`config.mk`:
```
export PLATFORM = ihp-sg13g2
export DESIGN_NAME = alif_param_loader
export DESIGN_NICKNAME = d
export VERILOG_FILES = /design/src/rtl/alif_cfg_pkg.sv /design/src/rtl/alif_tick_divider.sv /design/src/rtl/alif_param_loader.sv
export SDC_FILE = /design/constraint.sdc
export NUM_CORES = 1
export LEC_CHECK = 0
export ABC_AREA = 1
export BUFFER_PORTS_ARGS = -buffer_cell sg13g2_buf_4
export CORE_UTILIZATION = 50
export DETAILED_ROUTE_END_ITERATION = 8
export GPL_ROUTABILITY_DRIVEN = 0
export PLACE_DENSITY = 0.69
export SYNTH_ARGS = -nofsm -noshare
export SYNTH_HDL_FRONTEND = slang
export SYNTH_HIERARCHICAL = 1
export SYNTH_SLANG_ARGS = --single-unit
export TNS_END_PERCENT = 1
```
`constraint.sdc`:
```
create_clock -name clk -period 2.2 [get_ports clk]
set_clock_uncertainty 0.1 [all_clocks]
set_input_delay 0 -clock clk [delete_from_list [all_inputs] [get_ports clk]]
set_output_delay 0 -clock clk [all_outputs]
set_load 0.01 [all_outputs]
```
`src/rtl/alif_cfg_pkg.sv`:
```
// Shared types and constants for the ALIF neuron configuration loader.
// Frame layout: header, four payload bytes, XOR checksum.
package alif_cfg_pkg;

  typedef enum logic [1:0] {
    ST_IDLE,
    ST_LOAD,
    ST_CHECK,
    ST_COMMIT
  } cfg_state_t;

  localparam logic [7:0] HDR_BYTE_DEFAULT = 8'hA5;

  localparam int IDX_WEIGHT = 0;
  localparam int IDX_LEAK   = 1;
  localparam int IDX_THRMIN = 2;
  localparam int IDX_CYC    = 3;

  typedef struct packed {
    logic [2:0] weight;
    logic [7:0] leak_rate;
    logic [7:0] threshold_min;
    logic [3:0] leak_cycles;
  } alif_params_t;

  function automatic logic [7:0] frame_ck(input logic [7:0] p0, input logic [7:0] p1,
                                          input logic [7:0] p2, input logic [7:0] p3);
    return p0 ^ p1 ^ p2 ^ p3;
  endfunction

endpackage

```
`src/rtl/alif_tick_divider.sv`:
```
// Input-sampling tick: strobes once every (div+1) enabled cycles, restarting
// from the full period whenever the neuron is not enabled.
module alif_tick_divider (
  input  logic       clk,
  input  logic       reset,
  input  logic       load_i,
  input  logic [3:0] load_val_i,
  input  logic       en_i,
  output logic       strobe_o
);

  logic [3:0] div_q;
  logic [3:0] cnt_q;
  logic [3:0] cnt_d;

  always_comb begin
    cnt_d = cnt_q;
    if (load_i) begin
      cnt_d = load_val_i;
    end else if (!en_i || cnt_q == 4'd0) begin
      cnt_d = div_q;
    end else begin
      cnt_d = cnt_q - 4'd1;
    end
  end

  always_ff @(posedge clk) begin
    if (reset) begin
      div_q <= '0;
      cnt_q <= '0;
    end else begin
      cnt_q <= cnt_d;
      if (load_i) begin
        div_q <= load_val_i;
      end
    end
  end

  assign strobe_o = en_i && (cnt_q == 4'd0);

endmodule

```
`src/rtl/alif_param_loader.sv`:
```
// Framed, checksummed parameter loader for the ALIF neuron: validates host
// frames, commits them atomically, and sequences reset/enable/input ticks.
module alif_param_loader
  import alif_cfg_pkg::*;
#(
  parameter logic [7:0] HDR_BYTE    = HDR_BYTE_DEFAULT,
  parameter int         PAYLOAD_LEN = 4
) (
  input  logic       clk,
  input  logic       reset,
  input  logic       cfg_valid,
  input  logic [7:0] cfg_data,
  output logic       cfg_ready,
  input  logic       run,
  output logic [2:0] weight_a,
  output logic [7:0] leak_rate,
  output logic [7:0] threshold_min,
  output logic [3:0] leak_cycles,
  output logic       params_ready,
  output logic       neuron_reset,
  output logic       neuron_enable,
  output logic       input_enable,
  output logic       cfg_err
);

  localparam logic [1:0] LAST_IDX = 2'(PAYLOAD_LEN - 1);

  cfg_state_t   state_q, state_d;
  logic [1:0]   idx_q, idx_d;
  logic [7:0]   shadow_q [PAYLOAD_LEN];
  logic [PAYLOAD_LEN-1:0] shadow_we;
  alif_params_t active_q;
  logic         params_ready_q;
  logic         cfg_err_q;
  logic         accept;
  logic         commit;
  logic         reject;
  logic         frame_ok;

  assign cfg_ready = (state_q != ST_COMMIT);
  assign accept    = cfg_valid && cfg_ready;

  // The checksum is folded from the shadow bytes, so it always reflects
  // exactly the payload that would be committed.
  assign frame_ok = (cfg_data == frame_ck(shadow_q[IDX_WEIGHT], shadow_q[IDX_LEAK],
                                          shadow_q[IDX_THRMIN], shadow_q[IDX_CYC]))
                    && (shadow_q[IDX_THRMIN] != 8'd0);

  for (genvar gi = 0; gi < PAYLOAD_LEN; gi++) begin : g_shadow_we
    assign shadow_we[gi] = (state_q == ST_LOAD) && accept && (idx_q == 2'(gi));
  end

  always_comb begin
    state_d = state_q;
    idx_d   = idx_q;
    commit  = 1'b0;
    reject  = 1'b0;
    case (state_q)
      ST_IDLE: begin
        if (accept && cfg_data == HDR_BYTE) begin
          state_d = ST_LOAD;
          idx_d   = '0;
        end
      end
      ST_LOAD: begin
        if (accept) begin
          idx_d = idx_q + 2'd1;
          if (idx_q == LAST_IDX) begin
            state_d = ST_CHECK;
          end
        end
      end
      ST_CHECK: begin
        if (accept) begin
          if (frame_ok) begin
            commit  = 1'b1;
            state_d = ST_COMMIT;
          end else begin
            reject  = 1'b1;
            state_d = ST_IDLE;
          end
        end
      end
      ST_COMMIT: state_d = ST_IDLE;
      default:   state_d = ST_IDLE;
    endcase
  end

  always_ff @(posedge clk) begin
    if (reset) begin
      state_q        <= ST_IDLE;
      idx_q          <= '0;
      active_q       <= '0;
      params_ready_q <= 1'b0;
      cfg_err_q      <= 1'b0;
      for (int i = 0; i < PAYLOAD_LEN; i++) begin
        shadow_q[i] <= '0;
      end
    end else begin
      state_q <= state_d;
      idx_q   <= idx_d;
      for (int i = 0; i < PAYLOAD_LEN; i++) begin
        if (shadow_we[i]) begin
          shadow_q[i] <= cfg_data;
        end
      end
      if (commit) begin
        active_q.weight        <= shadow_q[IDX_WEIGHT][2:0];
        active_q.leak_rate     <= shadow_q[IDX_LEAK];
        active_q.threshold_min <= shadow_q[IDX_THRMIN];
        active_q.leak_cycles   <= shadow_q[IDX_CYC][3:0];
        params_ready_q         <= 1'b1;
        cfg_err_q              <= 1'b0;
      end else if (reject) begin
        cfg_err_q <= 1'b1;
      end
    end
  end

  assign weight_a      = active_q.weight;
  assign leak_rate     = active_q.leak_rate;
  assign threshold_min = active_q.threshold_min;
  assign leak_cycles   = active_q.leak_cycles;
  assign params_ready  = params_ready_q;
  assign cfg_err       = cfg_err_q;
  // The neuron sees its reset pulse during the single COMMIT cycle.
  assign neuron_reset  = (state_q == ST_COMMIT);
  assign neuron_enable = params_ready_q & run & ~neuron_reset;

  alif_tick_divider u_tick (
    .clk        (clk),
    .reset      (reset),
    .load_i     (commit),
    .load_val_i (shadow_q[IDX_CYC][7:4]),
    .en_i       (neuron_enable),
    .strobe_o   (input_enable)
  );

endmodule

```
==> reports/results.env, run 1 <==
START_UTIL=0.514
YOSYS.AREA.TOP_TYPE_SHARE=0.502
CLKTRANSATPATHREGS_NS=0.03
FLOW.AREA_GROWTH_FROM_SYNTHESIS_PCT=25.5
CRITICAL_PATH.CELL_CHAIN='xor2_1 > xor2_1 > nand2b_1 > o21ai_1 > nor3_1 > nand2_1 > nor3_1 > inv_1 > nand3_1 > nand2_1 > nand2_1 > a21oi_2'
TIMING.CRITICAL_PATH.FROM='shadow_q[2][2]'
DP.CELLS=575
STATUS='complete, but fails checks'
DR.FIRST_ITER.DRC_COUNT=141
TIMING.HOLD.WORST.START='run'
DESIGN.DIE.AREA_UM2=22800
MAX_FANOUT_VIOLATION_COUNT=1
MAXUSEDROUTINGLAYER='Metal4'
ANTENNA_FOUND_INITIAL=0
TIMING.MAX_CAP.VIOLATIONS=0
CRITICAL_PATH.ENDPOINT_TYPE='flop'
REMAINING_DRC_ERRORS=0
TIGHTEST_SLEW_NS=0.483
FLOORPLAN.TAPCELLS=0
LEADING_AREA_CONTRIBUTOR_AFTER_SYNTHESIS='dfrbpq_1'
CLK_ROOT_BUFFER_CELL='buf_4'
NUMBER_OF_DIFFERENT_LIBRARY_CELLS_IN_THE_POST_SYNTHESIS_NETLIST=26
CLOCK_SINK_COUNT=69
POWERDENSITY_nW_PER_UM2=325
CTS_BUFFERS=17
METAL3_WIRELENGTH_UM=5040
METAL2_LENGTH_UM=7120
SYNTH.YOSYS.WARNINGS=4
RATIO_OF_CELLS_WITH_DRIVE_ABOVE_1_IN_THE_FINAL_LAYOUT=0.106
CORE_AREA_UM2=13100
CRIT-REG2REG-LAUNCH='shadow_q[2][2]'
DESIGN.FINAL.NETS=617
SLEW_HEADROOM=0.807
CRITICALPATHCATEGORY='flop to flop'
SYNTH.YOSYS.SEQ_AREA_SHARE=0.502
POWER_FRAC_SEQ=0.622
FINALCRITICALPERIOD_NS=1.88
CORE.ROWCOUNT=30
GRT_SETUP_UNREPAIRED='false'
WORST-PATH-BUF-INV=1
FIN_CELLS=614
CLK_PATH_BUF_DEPTH=2
SYNTHESIS.AREA_PER_INSTANCE_UM2=14.6
VDD_IR_DROP_MAX_uV=5210
CTS.HTREE.LEVELS=4
DIEHEIGHT_UM=151
GRT_REMAINING_OVERFLOW=0
POST_SYNTH_INST_COUNT=463
CRITICAL-PATH-SLOWEST-CELL='nor3_1'
CTS_SETUP_BUFFERS=0
FINAL.SETUP.TNS_NS=0
FINAL_MIN_PERIOD_OVER_CLOCK_PERIOD=0.854
ROUTED-WL-METAL4_UM=375
DESIGN.PORTCOUNT=41
SETUP-VIOLATIONS-FINAL=0
WORST_EP_REQUIRED_TIME_NS=2.31
NUMBER_OF_INSERTED_DIODES=0
WORST_ENDPOINT_DATA_ARRIVAL_TIME_NS=1.99
HOLDCRITPATHCLASS='input port to flop'
HPWLAFTERDP_UM=9690
SYNTH_SEQ_CELLS=69
WORST_SKEW_LATE_LATENCY_NS=0.33
POWER.SHARE.COMBINATIONAL=0.044
AVERAGE_ROUTED_WIRE_PER_STANDARD_CELL_UM=20.4
CLOCKPOWERSHARE=0.333
DETAIL_ROUTE.WIRELENGTH_UM=12500
DRV_SLEW=0
P_LEAK_nW=334
PATH_DELAY_FAMILY='simple AND/OR/NAND/NOR gates'
PIN_COUNT_OF_THE_BIGGEST_NET_ENTERING_GLOBAL_ROUTING=17
YS_TOP_CELLS_BY_AREA='dfrbpq_1 (50%), nand2_1 (12%), nand3_1 (5.3%)'
INTERNAL-POWER_mW=2.32
DIEWIDTH_UM=151
PLACEMENT.IO_BUFFERS=40
VIAS=3175
FMAXACHIEVABLE_MHz=532
CRIT_TOP_CELL='nand2_1'
FIRST_GLOBAL_VIAS=3278
CTS_TREE='built'
DR.PASS1.ITERS=4
FINALHOLDVIOLATIONS=0
POWER_SWITCHING_SHARE=0.159
TRACK_USAGE=0.0808
POSTROUTEANTENNANETS=0
ELEMENT_TYPE_AT_THE_CRITICAL_PATH_START='flop'
DETAIL_ROUTE.VIAS_PER_CELL=5.17
CRITICAL_PATH_PEAK_FANOUT=6
VIOLATIONS='fanout limit'
TIMING.CRITICAL_PATH.SLOWEST_CELL_DELAY_NS=0.29
TOTAL_SWITCHING_POWER_uW=436
NETLIST_AREA_UM2=6740
GRT_FIRST_PASS_WIRELENGTH_UM=20400
-- synthesized netlist by cell type --
| master | count |
|---|---|
| a21o_1 | 2 |
| a21oi_1 | 13 |
| a21oi_2 | 3 |
| a22oi_1 | 1 |
| and2_1 | 1 |
| and3_1 | 1 |
| buf_1 | 7 |
| buf_4 | 2 |
| dfrbpq_1 | 69 |
| inv_1 | 53 |
| inv_2 | 1 |
| nand2_1 | 107 |
| nand2_2 | 1 |
| nand2b_1 | 28 |
| nand3_1 | 39 |
| nand4_1 | 2 |
| nor2_1 | 24 |
| nor2_2 | 1 |
| nor2b_1 | 26 |
| nor2b_2 | 2 |
| nor3_1 | 7 |
| nor4_1 | 1 |
| o21ai_1 | 38 |
| tiehi | 2 |
| xnor2_1 | 24 |
| xor2_1 | 8 |
-- layout make-up --
type	instances	area, um^2
inverters	54	296
multi-input cells	329	2970
tie cells	69	501
clock inverters	11	59.9
flip-flops and latches	69	3380
repair buffers	65	862
clock buffers	17	392
fillers	699	4660
-- metal layers --
metal,vias to the layer above,global-route usage
Metal5,-,0
Metal3,65,0.120
Metal4,0,0.00386
Metal1,1744,-
Metal2,1366,0.210
-- flip-flops by register name, summed over array words and instances (netlist names) --
register	cells
cfg_err	1
idx_q	2
leak_cycles	4
leak_rate	8
params_ready	1
shadow_q	32
state_q	2
threshold_min	8
u_tick/cnt_q	4
u_tick/div_q	4
weight_a	3
-- logic make-up (layout without fill, tap and decap cells) --
logic type                Yosys count  count (layout)  share of synthesized area
DFF                                69              69                      0.502
and+or+nand+nor                   240             240                      0.291
other                               2              69                    0.00215
xor gates and xnor gates           32              32                     0.0689
AOI/OAI and AO/OA                  57              57                     0.0805
buffers and inverters              63             147                     0.0558
-- worst reg2reg max path, stage delays in order (launching register included) --
cell and delay (ns):
dfrbpq_1 0.21, xor2_1 0.17, xor2_1 0.16, nand2b_1 0.12
o21ai_1 0.06, nor3_1 0.09, nand2_1 0.06, nor3_1 0.29
inv_1 0.20, nand3_1 0.12, nand2_1 0.07, nand2_1 0.06
a21oi_2 0.06
-- layout by cell type, fill, tap and decap left out, drive strengths merged, types with 2 or more instances in the layout --
| master | count |
|---|---|
| dfrbpq | 69 |
| tiehi | 69 |
| a21oi | 16 |
| nand4 | 2 |
| buf | 71 |
| nor3 | 7 |
| o21ai | 38 |
| a21o | 2 |
| nand3 | 39 |
| xnor2 | 24 |
| xor2 | 8 |
| inv | 65 |
| nor2 | 25 |
| nor2b | 28 |
| dlygate4sd3 | 11 |
| nand2b | 28 |
| nand2 | 108 |
-- what timing repair did --
action	in CTS	in global routing
endpoints found under the hold margin	49	0
hold buffers	11	0
gates resized for setup	0	0
-- path summary, 6_finish.rpt --
kind	to	slack (ns)	cells after the start
worst max-delay path	u_tick/cnt_q[0]	0.32	12
worst min-delay path	u_tick/cnt_q[3]	0.02	4
worst max register to register	u_tick/cnt_q[0]	0.32	12
worst min register to register	params_ready	0.21	2
-- power groups by stage --
stage	combinational [mW]	clock, mW	sequential, mW
after floorplan	0.0699	0	1.73
after detailed placement	0.108	0	1.73
after global routing	0.137	0.992	1.71
after CTS	0.120	0.936	1.71
final	0.122	0.917	1.71
after global placement	0.107	0	1.73
-- through the flow --
step | util | power [mW] | hold slack, ns | cell area [um^2] | worst slack, ns
6_report | 0.645 | 2.75 | 0.0239 | 8460 | 0.321
2_1_floorplan | - | 1.80 | -0.0501 | 7220 | 0.663
3_5_place_dp | 0.597 | 1.84 | 0.137 | 7830 | 0.363
3_3_place_gp | 0.597 | 1.84 | 0.137 | 7830 | 0.417
4_1_cts | 0.645 | 2.77 | 0.0165 | 8460 | 0.345
5_1_grt | 0.645 | 2.84 | 0.0198 | 8460 | 0.102
(Power assumes the default switching activity.)
==> inputs of run 2 (changes only) <==
- ABC_AREA: 1 -> unset
- CELL_PAD_IN_SITES_DETAIL_PLACEMENT: unset -> 1
- CELL_PAD_IN_SITES_GLOBAL_PLACEMENT: unset -> 1
- CORE_UTILIZATION: 50 -> 48
- PLACE_DENSITY: 0.69 -> unset
- PLACE_DENSITY_LB_ADDON: unset -> 0.25
==> reports/results.env, run 2 <==
SYNTH.YOSYS.WARNINGS=4  # unchanged
WORST_SKEW_LATE_LATENCY_NS=0.34  # about the same
ELEMENT_TYPE_AT_THE_CRITICAL_PATH_START='flop'
FIRST_GLOBAL_VIAS=2742  # -16%
CRITICAL_PATH_PEAK_FANOUT=8  # +2
LARGEST_REGISTER_FF_COUNT=32  # unchanged
START_UTIL=0.504  # -0.00926
CTS.HTREE.LEVELS=4  # unchanged
TIMING.HOLD.WORST.START='reset'
CLK_ROOT_BUFFER_CELL='buf_4'
TIGHTEST_SLEW_NS=0.484  # +0.000231 ns
PLACEMENT.IO_BUFFERS=40  # unchanged
CLK_PATH_BUF_DEPTH=2  # unchanged
LAYOUT_TOP_REGISTERS='shadow_q (32), leak_rate (8), threshold_min (8)'
CRITICAL-PATH-SLOWEST-CELL='nor3_2'
SYNTH_SEQ_CELLS=69  # unchanged
CORE.ROWCOUNT=29  # -3.3%
NUMBER_OF_INSERTED_DIODES=0  # unchanged
STATUS='complete, but fails checks'
FMAXACHIEVABLE_MHz=537  # +0.82%
METAL2_LENGTH_UM=7430  # +4.5%
DESIGN.PORTCOUNT=41  # unchanged
TIMING.MAX_CAP.VIOLATIONS=0  # unchanged
DR.FIRST_ITER.DRC_COUNT=99  # -30%
DETAIL_ROUTE.WIRELENGTH_UM=12300  # -1.6%
AVERAGE_ROUTED_WIRE_PER_STANDARD_CELL_UM=25.9  # +27%
ROUTED-WL-METAL4_UM=165  # -56%
SYNTH.YOSYS.SEQ_AREA_SHARE=0.538  # +0.0358
GRT_REMAINING_OVERFLOW=0  # unchanged
FINAL_MIN_PERIOD_OVER_CLOCK_PERIOD=0.847  # -0.00698
YOSYS.CELL_COUNT.TOP_TYPE='dfrbpq_1'
FINALCRITICALPERIOD_NS=1.86  # -0.0154 ns
DIEWIDTH_UM=149  # -1.1%
CRIT-REG2REG-LAUNCH='shadow_q[2][3]'
DESIGN.FINAL.NETS=478  # -23%
TRACK_USAGE=0.0794  # -0.00138
CORE_AREA_UM2=12500  # -4.9%
MAX_FANOUT_VIOLATION_COUNT=1  # unchanged
DRV_SLEW=0  # unchanged
FLOORPLAN.TAPCELLS=0  # unchanged
CLOCK_SINK_COUNT=69  # unchanged
GRT_FIRST_PASS_WIRELENGTH_UM=19300  # -5.7%
P_LEAK_nW=279  # -16%
VDD_IR_DROP_MAX_uV=6960  # +34%
VIOLATIONS='fanout limit'
ANTENNA_FOUND_INITIAL=0  # unchanged
SETUP-VIOLATIONS-FINAL=0  # unchanged
PATH_DELAY_FAMILY='simple AND/OR/NAND/NOR gates'
FLOW.AREA_GROWTH_FROM_SYNTHESIS_PCT=27.6
VIAS=2560  # -19%
TIMING.CRITICAL_PATH.SLOWEST_CELL_DELAY_NS=0.22  # -0.07 ns
CRITICAL_PATH.CELL_CHAIN='xnor2_1 > xnor2_1 > xnor2_1 > nor4_2 > nand2_1 > nor3_2 > buf_1 > nor2_1 > mux2_1 > nor3_1'
CRIT_TOP_CELL='xnor2_1'
LEADING_AREA_CONTRIBUTOR_AFTER_SYNTHESIS='dfrbpq_1'
POWERDENSITY_nW_PER_UM2=336  # +3.4%
SLEW_HEADROOM=0.807  # about the same
SYNTH_COMMON_CELLS='dfrbpq_1 (69), nor2b_1 (49), mux2_1 (47), xnor2_1 (30), nand2_1 (18)'
CLKTRANSATPATHREGS_NS=0.03  # about the same
DIEHEIGHT_UM=149  # -1.1%
RATIO_OF_CELLS_WITH_DRIVE_ABOVE_1_IN_THE_FINAL_LAYOUT=0.133  # +0.0268
FINAL.SETUP.TNS_NS=0  # unchanged
TIMING.CRITICAL_PATH.FROM='shadow_q[2][3]'
WORST_EP_REQUIRED_TIME_NS=2.30  # about the same
CTS_TREE='built'
FIN_HOLD_WS_NS=0.122  # +0.0978 ns
DESIGN.DIE.AREA_UM2=22300  # -2.1%
REGISTER_WITH_THE_MOST_FLIP_FLOPS='shadow_q'
HOLDCRITPATHCLASS='input port to flop'
NETLIST_AREA_UM2=6290  # -6.7%
HPWLAFTERDP_UM=9180  # -5.3%
FINALHOLDVIOLATIONS=0  # unchanged
SYNTH_FLOP_CELL='dfrbpq_1'
POSTROUTEANTENNANETS=0  # unchanged
METAL3_WIRELENGTH_UM=4730  # -6.2%
FILLER_CELL_COUNT=785  # +12%
PIN_COUNT_OF_THE_BIGGEST_NET_ENTERING_GLOBAL_ROUTING=17  # unchanged
POST_SYNTH_INST_COUNT=321  # -31%
SYNTHESIS.AREA_PER_INSTANCE_UM2=19.6  # +35%
GRT_SETUP_UNREPAIRED='false'
YS_TOP_CELLS_BY_AREA='dfrbpq_1 (54%), mux2_1 (14%), nor2b_1 (7.1%)'
CRITICAL_PATH.ENDPOINT_TYPE='flop'
CRITICALPATHCATEGORY='flop to flop'
NUMBER_OF_DIFFERENT_LIBRARY_CELLS_IN_THE_POST_SYNTHESIS_NETLIST=29  # +12%
WORST-PATH-BUF-INV=1  # unchanged
CTS_BUFFERS=17  # unchanged
DR.PASS1.ITERS=4  # unchanged
YOSYS.AREA.TOP_TYPE_SHARE=0.538  # +0.0358
WORST_ENDPOINT_DATA_ARRIVAL_TIME_NS=1.97  # -0.02 ns
LAYOUT.CELLS.MOST_COMMON_LIST='dfrbpq_1 (69), tiehi (69), nor2b_1 (49)'
DETAIL_ROUTE.VIAS_PER_CELL=5.39  # +4.2%
REMAINING_DRC_ERRORS=0  # unchanged
-- run 2: per-layer routing --
layer	up-vias	track usage	share of wire
Metal2	1164	0.218	0.60
Metal5	-	0	0
Metal1	1362	-	-
Metal4	0	0	0.013
Metal3	34	0.112	0.38
-- run 2: cell type report --
| class | count | area (um^2) | share of cell area |
|---|---|---|---|
| clock buffers | 17 | 392 | 0.0489 |
| clock inverters | 11 | 59.9 | 0.00746 |
| inverters | 8 | 43.5 | 0.00543 |
| multi-input cells | 228 | 2710 | 0.338 |
| flip-flops and latches | 69 | 3380 | 0.421 |
| tie cells | 69 | 501 | 0.0624 |
| repair buffers | 73 | 931 | 0.116 |
-- run 2: timing repair --
action / in CTS / in global routing
resized for setup: 0 / 1
endpoints found under the setup margin: 0 / 2
hold buffers: 12 / 0
setup buffers: 0 / 0
hold endpoints to repair: 46 / 0
-- run 2: kinds of logic (layout without fill, tap and decap cells) --
group,Yosys count,in the layout,synth area share
xor+xnor,33,33,0.0762
mux,47,47,0.136
compound gates,31,31,0.0485
buf+inv,22,109,0.0297
other cells,2,69,0.00231
flops,69,69,0.538
simple gates,117,117,0.170
-- run 2: path summary, 6_finish.rpt --
path | to | slack, ns | depth (start not counted)
setup / recovery | u_tick/cnt_q[1] | 0.34 | 10
setup reg to reg | u_tick/cnt_q[1] | 0.34 | 10
hold / removal | u_tick/div_q[3] | 0.12 | 3
hold reg to reg | u_tick/cnt_q[3] | 0.21 | 2
-- run 2: through the flow --
| stage | setup slack [ns] | cell area, um^2 | utilization | cells | power [mW] |
|---|---|---|---|---|---|
| 2_1_floorplan | 0.543 | 6770 | - | 388 | 1.75 |
| 3_3_place_gp | 0.403 | 7370 | 0.591 | 435 | 1.78 |
| 3_5_place_dp | 0.315 | 7370 | 0.591 | 435 | 1.78 |
| 4_1_cts | 0.261 | 8010 | 0.643 | 475 | 2.70 |
| 5_1_grt | 0.114 | 8020 | 0.643 | 475 | 2.77 |
| 6_report | 0.336 | 8020 | 0.643 | 475 | 2.70 |
-- run 2: power by group --
part	internal [mW]	switching, mW	total [mW]
sequential	1.70	0.000138	1.70
clock	0.563	0.361	0.924
combinational	0.0319	0.0463	0.0782
total	2.29	0.407	2.70
-- run 2: tightest hold or removal path, stage by stage --
cell and delay (ns):
dlygate4sd3_1 0.35, buf_4 0.12, a21oi_1 0.05
==> inputs of run 3 (changes only) <==
- CORE_UTILIZATION: 48 -> 43
- clock period: 2.2 -> 1.7 ns (I/O delays scaled with it)
==> reports/results.env, run 3 (synthesis results as in run 2) <==
MAX_FANOUT_VIOLATION_COUNT=1  # unchanged
DR.FIRST_ITER.DRC_COUNT=134  # +35%
VIAS=2507  # -2.1%
METAL3_WIRELENGTH_UM=4730  # +0.11%
DESIGN.FINAL.NETS=483  # +1.0%
PLACEMENT.IO_BUFFERS=40  # unchanged
CRITICALPATHCATEGORY='flop to flop'
STATUS='complete, but fails checks'
GLOBALROUTEMETAL2UTIL=0.186  # -0.0322
SLEW_HEADROOM=0.891  # +0.0840
DESIGN.DIE.AREA_UM2=24300  # +8.9%
NUMBER_OF_INSERTED_DIODES=0  # unchanged
GRT_FIRST_PASS_WIRELENGTH_UM=18800  # -2.4%
GRT_SETUP_UNREPAIRED='true'
CRITICAL_PATH.CELL_CHAIN='xnor2_1 > xnor2_1 > xnor2_1 > nor4_2 > nand2_1 > nor3_2 > buf_8 > nand2_1 > a21oi_2 > o21ai_1 > nand2_1'
GRT_REMAINING_OVERFLOW=0  # unchanged
DETAIL_ROUTE.WIRELENGTH_UM=11800  # -4.1%
GLOBALROUTE.BUSIESTLAYER='Metal2'
CRITICAL_PATH.ENDPOINT_TYPE='flop'
LAYOUT.CELLS.MOST_COMMON_LIST='tiehi (69), dfrbpq_1 (68), nor2b_1 (49)'
DR.PASS1.ITERS=4  # unchanged
PATH_DELAY_FAMILY='simple AND/OR/NAND/NOR gates'
CTS_BUFFERS=17  # unchanged
REGISTER_WITH_THE_MOST_FLIP_FLOPS='shadow_q'
TIGHTEST_SLEW_NS=0.273  # -0.211 ns
WORST-PATH-BUF-INV=1  # unchanged
P_LEAK_nW=382  # +37%
FIRST_GLOBAL_VIAS=2785  # +1.6%
CLKTRANSATPATHREGS_NS=0.03  # about the same
DIEHEIGHT_UM=156  # +4.3%
CORE.ROWCOUNT=31  # +6.9%
METAL2_LENGTH_UM=7000  # -5.8%
RATIO_OF_CELLS_WITH_DRIVE_ABOVE_1_IN_THE_FINAL_LAYOUT=0.156  # +0.0236
SETUP-VIOLATIONS-FINAL=0  # unchanged
VDD_IR_DROP_MAX_uV=4080  # -41%
DETAIL_ROUTE.VIAS_PER_CELL=5.22  # -3.1%
DIEWIDTH_UM=156  # +4.3%
CRITICAL_PATH_PEAK_FANOUT=7  # -1
START_UTIL=0.445  # -0.0588
POWERDENSITY_nW_PER_UM2=431  # +28%
GRT_USE_METAL4=0  # unchanged
FINALHOLDVIOLATIONS=0  # unchanged
LAYOUT_TOP_REGISTERS='shadow_q (32), leak_rate (8), threshold_min (8)'
FINALCRITICALPERIOD_NS=1.65  # -0.216 ns
VIOLATIONS='fanout limit'
DPL_CELL_AREA_UM2=7410  # +0.57%
CORE_AREA_UM2=14100  # +13%
WORST_SKEW_LATE_LATENCY_NS=0.34  # about the same
FMAXACHIEVABLE_MHz=607  # +13%
FLOW.AREA_GROWTH_FROM_SYNTHESIS_PCT=29.1
FLOORPLAN.TAPCELLS=0  # unchanged
GLOBAL_ROUTE.USAGE.METAL3=0.103  # -0.00918
FINISH.INSTANCE_AREA_UM2=8120  # +1.2%
TIMING.MAX_CAP.VIOLATIONS=0  # unchanged
TOTAL_POWER_CONSUMPTION_mW=3.50  # +30%
AVERAGE_ROUTED_WIRE_PER_STANDARD_CELL_UM=24.6  # -5.1%
TIMING.CRITICAL_PATH.SLOWEST_CELL_DELAY_NS=0.23  # about the same
ANTENNA_FOUND_INITIAL=0  # unchanged
CLK_PATH_BUF_DEPTH=2  # unchanged
CRITICAL-PATH-SLOWEST-CELL='nor4_2'
REMAINING_DRC_ERRORS=0  # unchanged
CLK_ROOT_BUFFER_CELL='buf_4'
CTS_TREE='built'
WORST_ENDPOINT_DATA_ARRIVAL_TIME_NS=1.76  # -0.21 ns
POSTROUTEANTENNANETS=0  # unchanged
HOLDCRITPATHCLASS='input port to flop'
DRV_SLEW=0  # unchanged
HPWLAFTERDP_UM=8790  # -4.3%
DESIGN.PORTCOUNT=41  # unchanged
CTS.HTREE.LEVELS=4  # unchanged
FINAL_MIN_PERIOD_OVER_CLOCK_PERIOD=0.969  # +0.122
LARGEST_REGISTER_FF_COUNT=32  # unchanged
CLOCK_SINK_COUNT=69  # unchanged
PIN_COUNT_OF_THE_BIGGEST_NET_ENTERING_GLOBAL_ROUTING=17  # unchanged
ELEMENT_TYPE_AT_THE_CRITICAL_PATH_START='flop'
LAYOUT.CELLS.MOST_COMMON='tiehi'
TRACK_USAGE=0.0697  # -0.00970
WORST_EP_REQUIRED_TIME_NS=1.82  # -0.48 ns
ROUTED-WL-METAL4_UM=86  # -48%
## run 3: timing repair
| item | 4_1_cts | 5_1_grt |
|---|---|---|
| setup buffers | 0 | 4 |
| endpoints found under the setup margin | 1 | 22 |
| gates cloned | 0 | 0 |
| hold buffers | 11 | 0 |
| pin swaps | 0 | 4 |
| endpoints found under the hold margin | 48 | 0 |
| gates resized for setup | 1 | 7 |
## run 3: per-stage QoR
step	hold WS (ns)	instances	util	setup slack (ns)	setup TNS, ns
finish	0.0884	480	0.575	0.0522	0
global route	0.0637	480	0.575	-0.0617	-0.101
CTS	0.0719	476	0.570	0.0134	0
detailed placement	0.0628	437	0.525	0.0239	0
global placement	0.0602	437	0.525	0.0546	0
floorplan	-0.0473	388	-	0.0429	0
## run 3: layer usage
layer   vias to the layer above  share of wire
Metal2                     1123           0.59
Metal3                        9           0.40
Metal1                     1375              -
Metal4                        0         0.0073
Metal5                        -              0
## run 3: final timing paths
check / startpoint / endpoint / slack [ns] / cells past startpoint
max: shadow_q[2][5] / u_tick/cnt_q[3] / 0.05 / 11
min: reset / u_tick/div_q[1] / 0.09 / 3
max reg2reg: shadow_q[2][5] / u_tick/cnt_q[3] / 0.05 / 11
min reg2reg: params_ready / params_ready / 0.21 / 2
## run 3: layout make-up
cell class / instances / area [um^2]
Clock buffer: 17 / 392
Clock inverter: 11 / 59.9
Fill cell: 898 / 6000
Inverter: 8 / 43.5
Multi-Input combinational cell: 228 / 2730
Sequential cell: 69 / 3380
Tie cell: 69 / 501
Timing Repair Buffer: 78 / 1010
## run 3: worst reg2reg max path: cells and delay by family (launching register included)
| family | cells | stage delay, ns |
|---|---|---|
| flip-flops | 1 | 0.19 |
| buffers and inverters | 1 | 0.12 |
| AND/OR/NAND/NOR | 5 | 0.60 |
| AO/OA/AOI/OAI | 2 | 0.18 |
| XOR/XNOR | 3 | 0.34 |
## run 3: report_power, final
part	total (mW)	switching, mW	internal, mW
Sequential	2.19	0.000167	2.19
Clock	1.20	0.474	0.728
Combinational	0.0999	0.0589	0.0409
Total	3.50	0.534	2.96
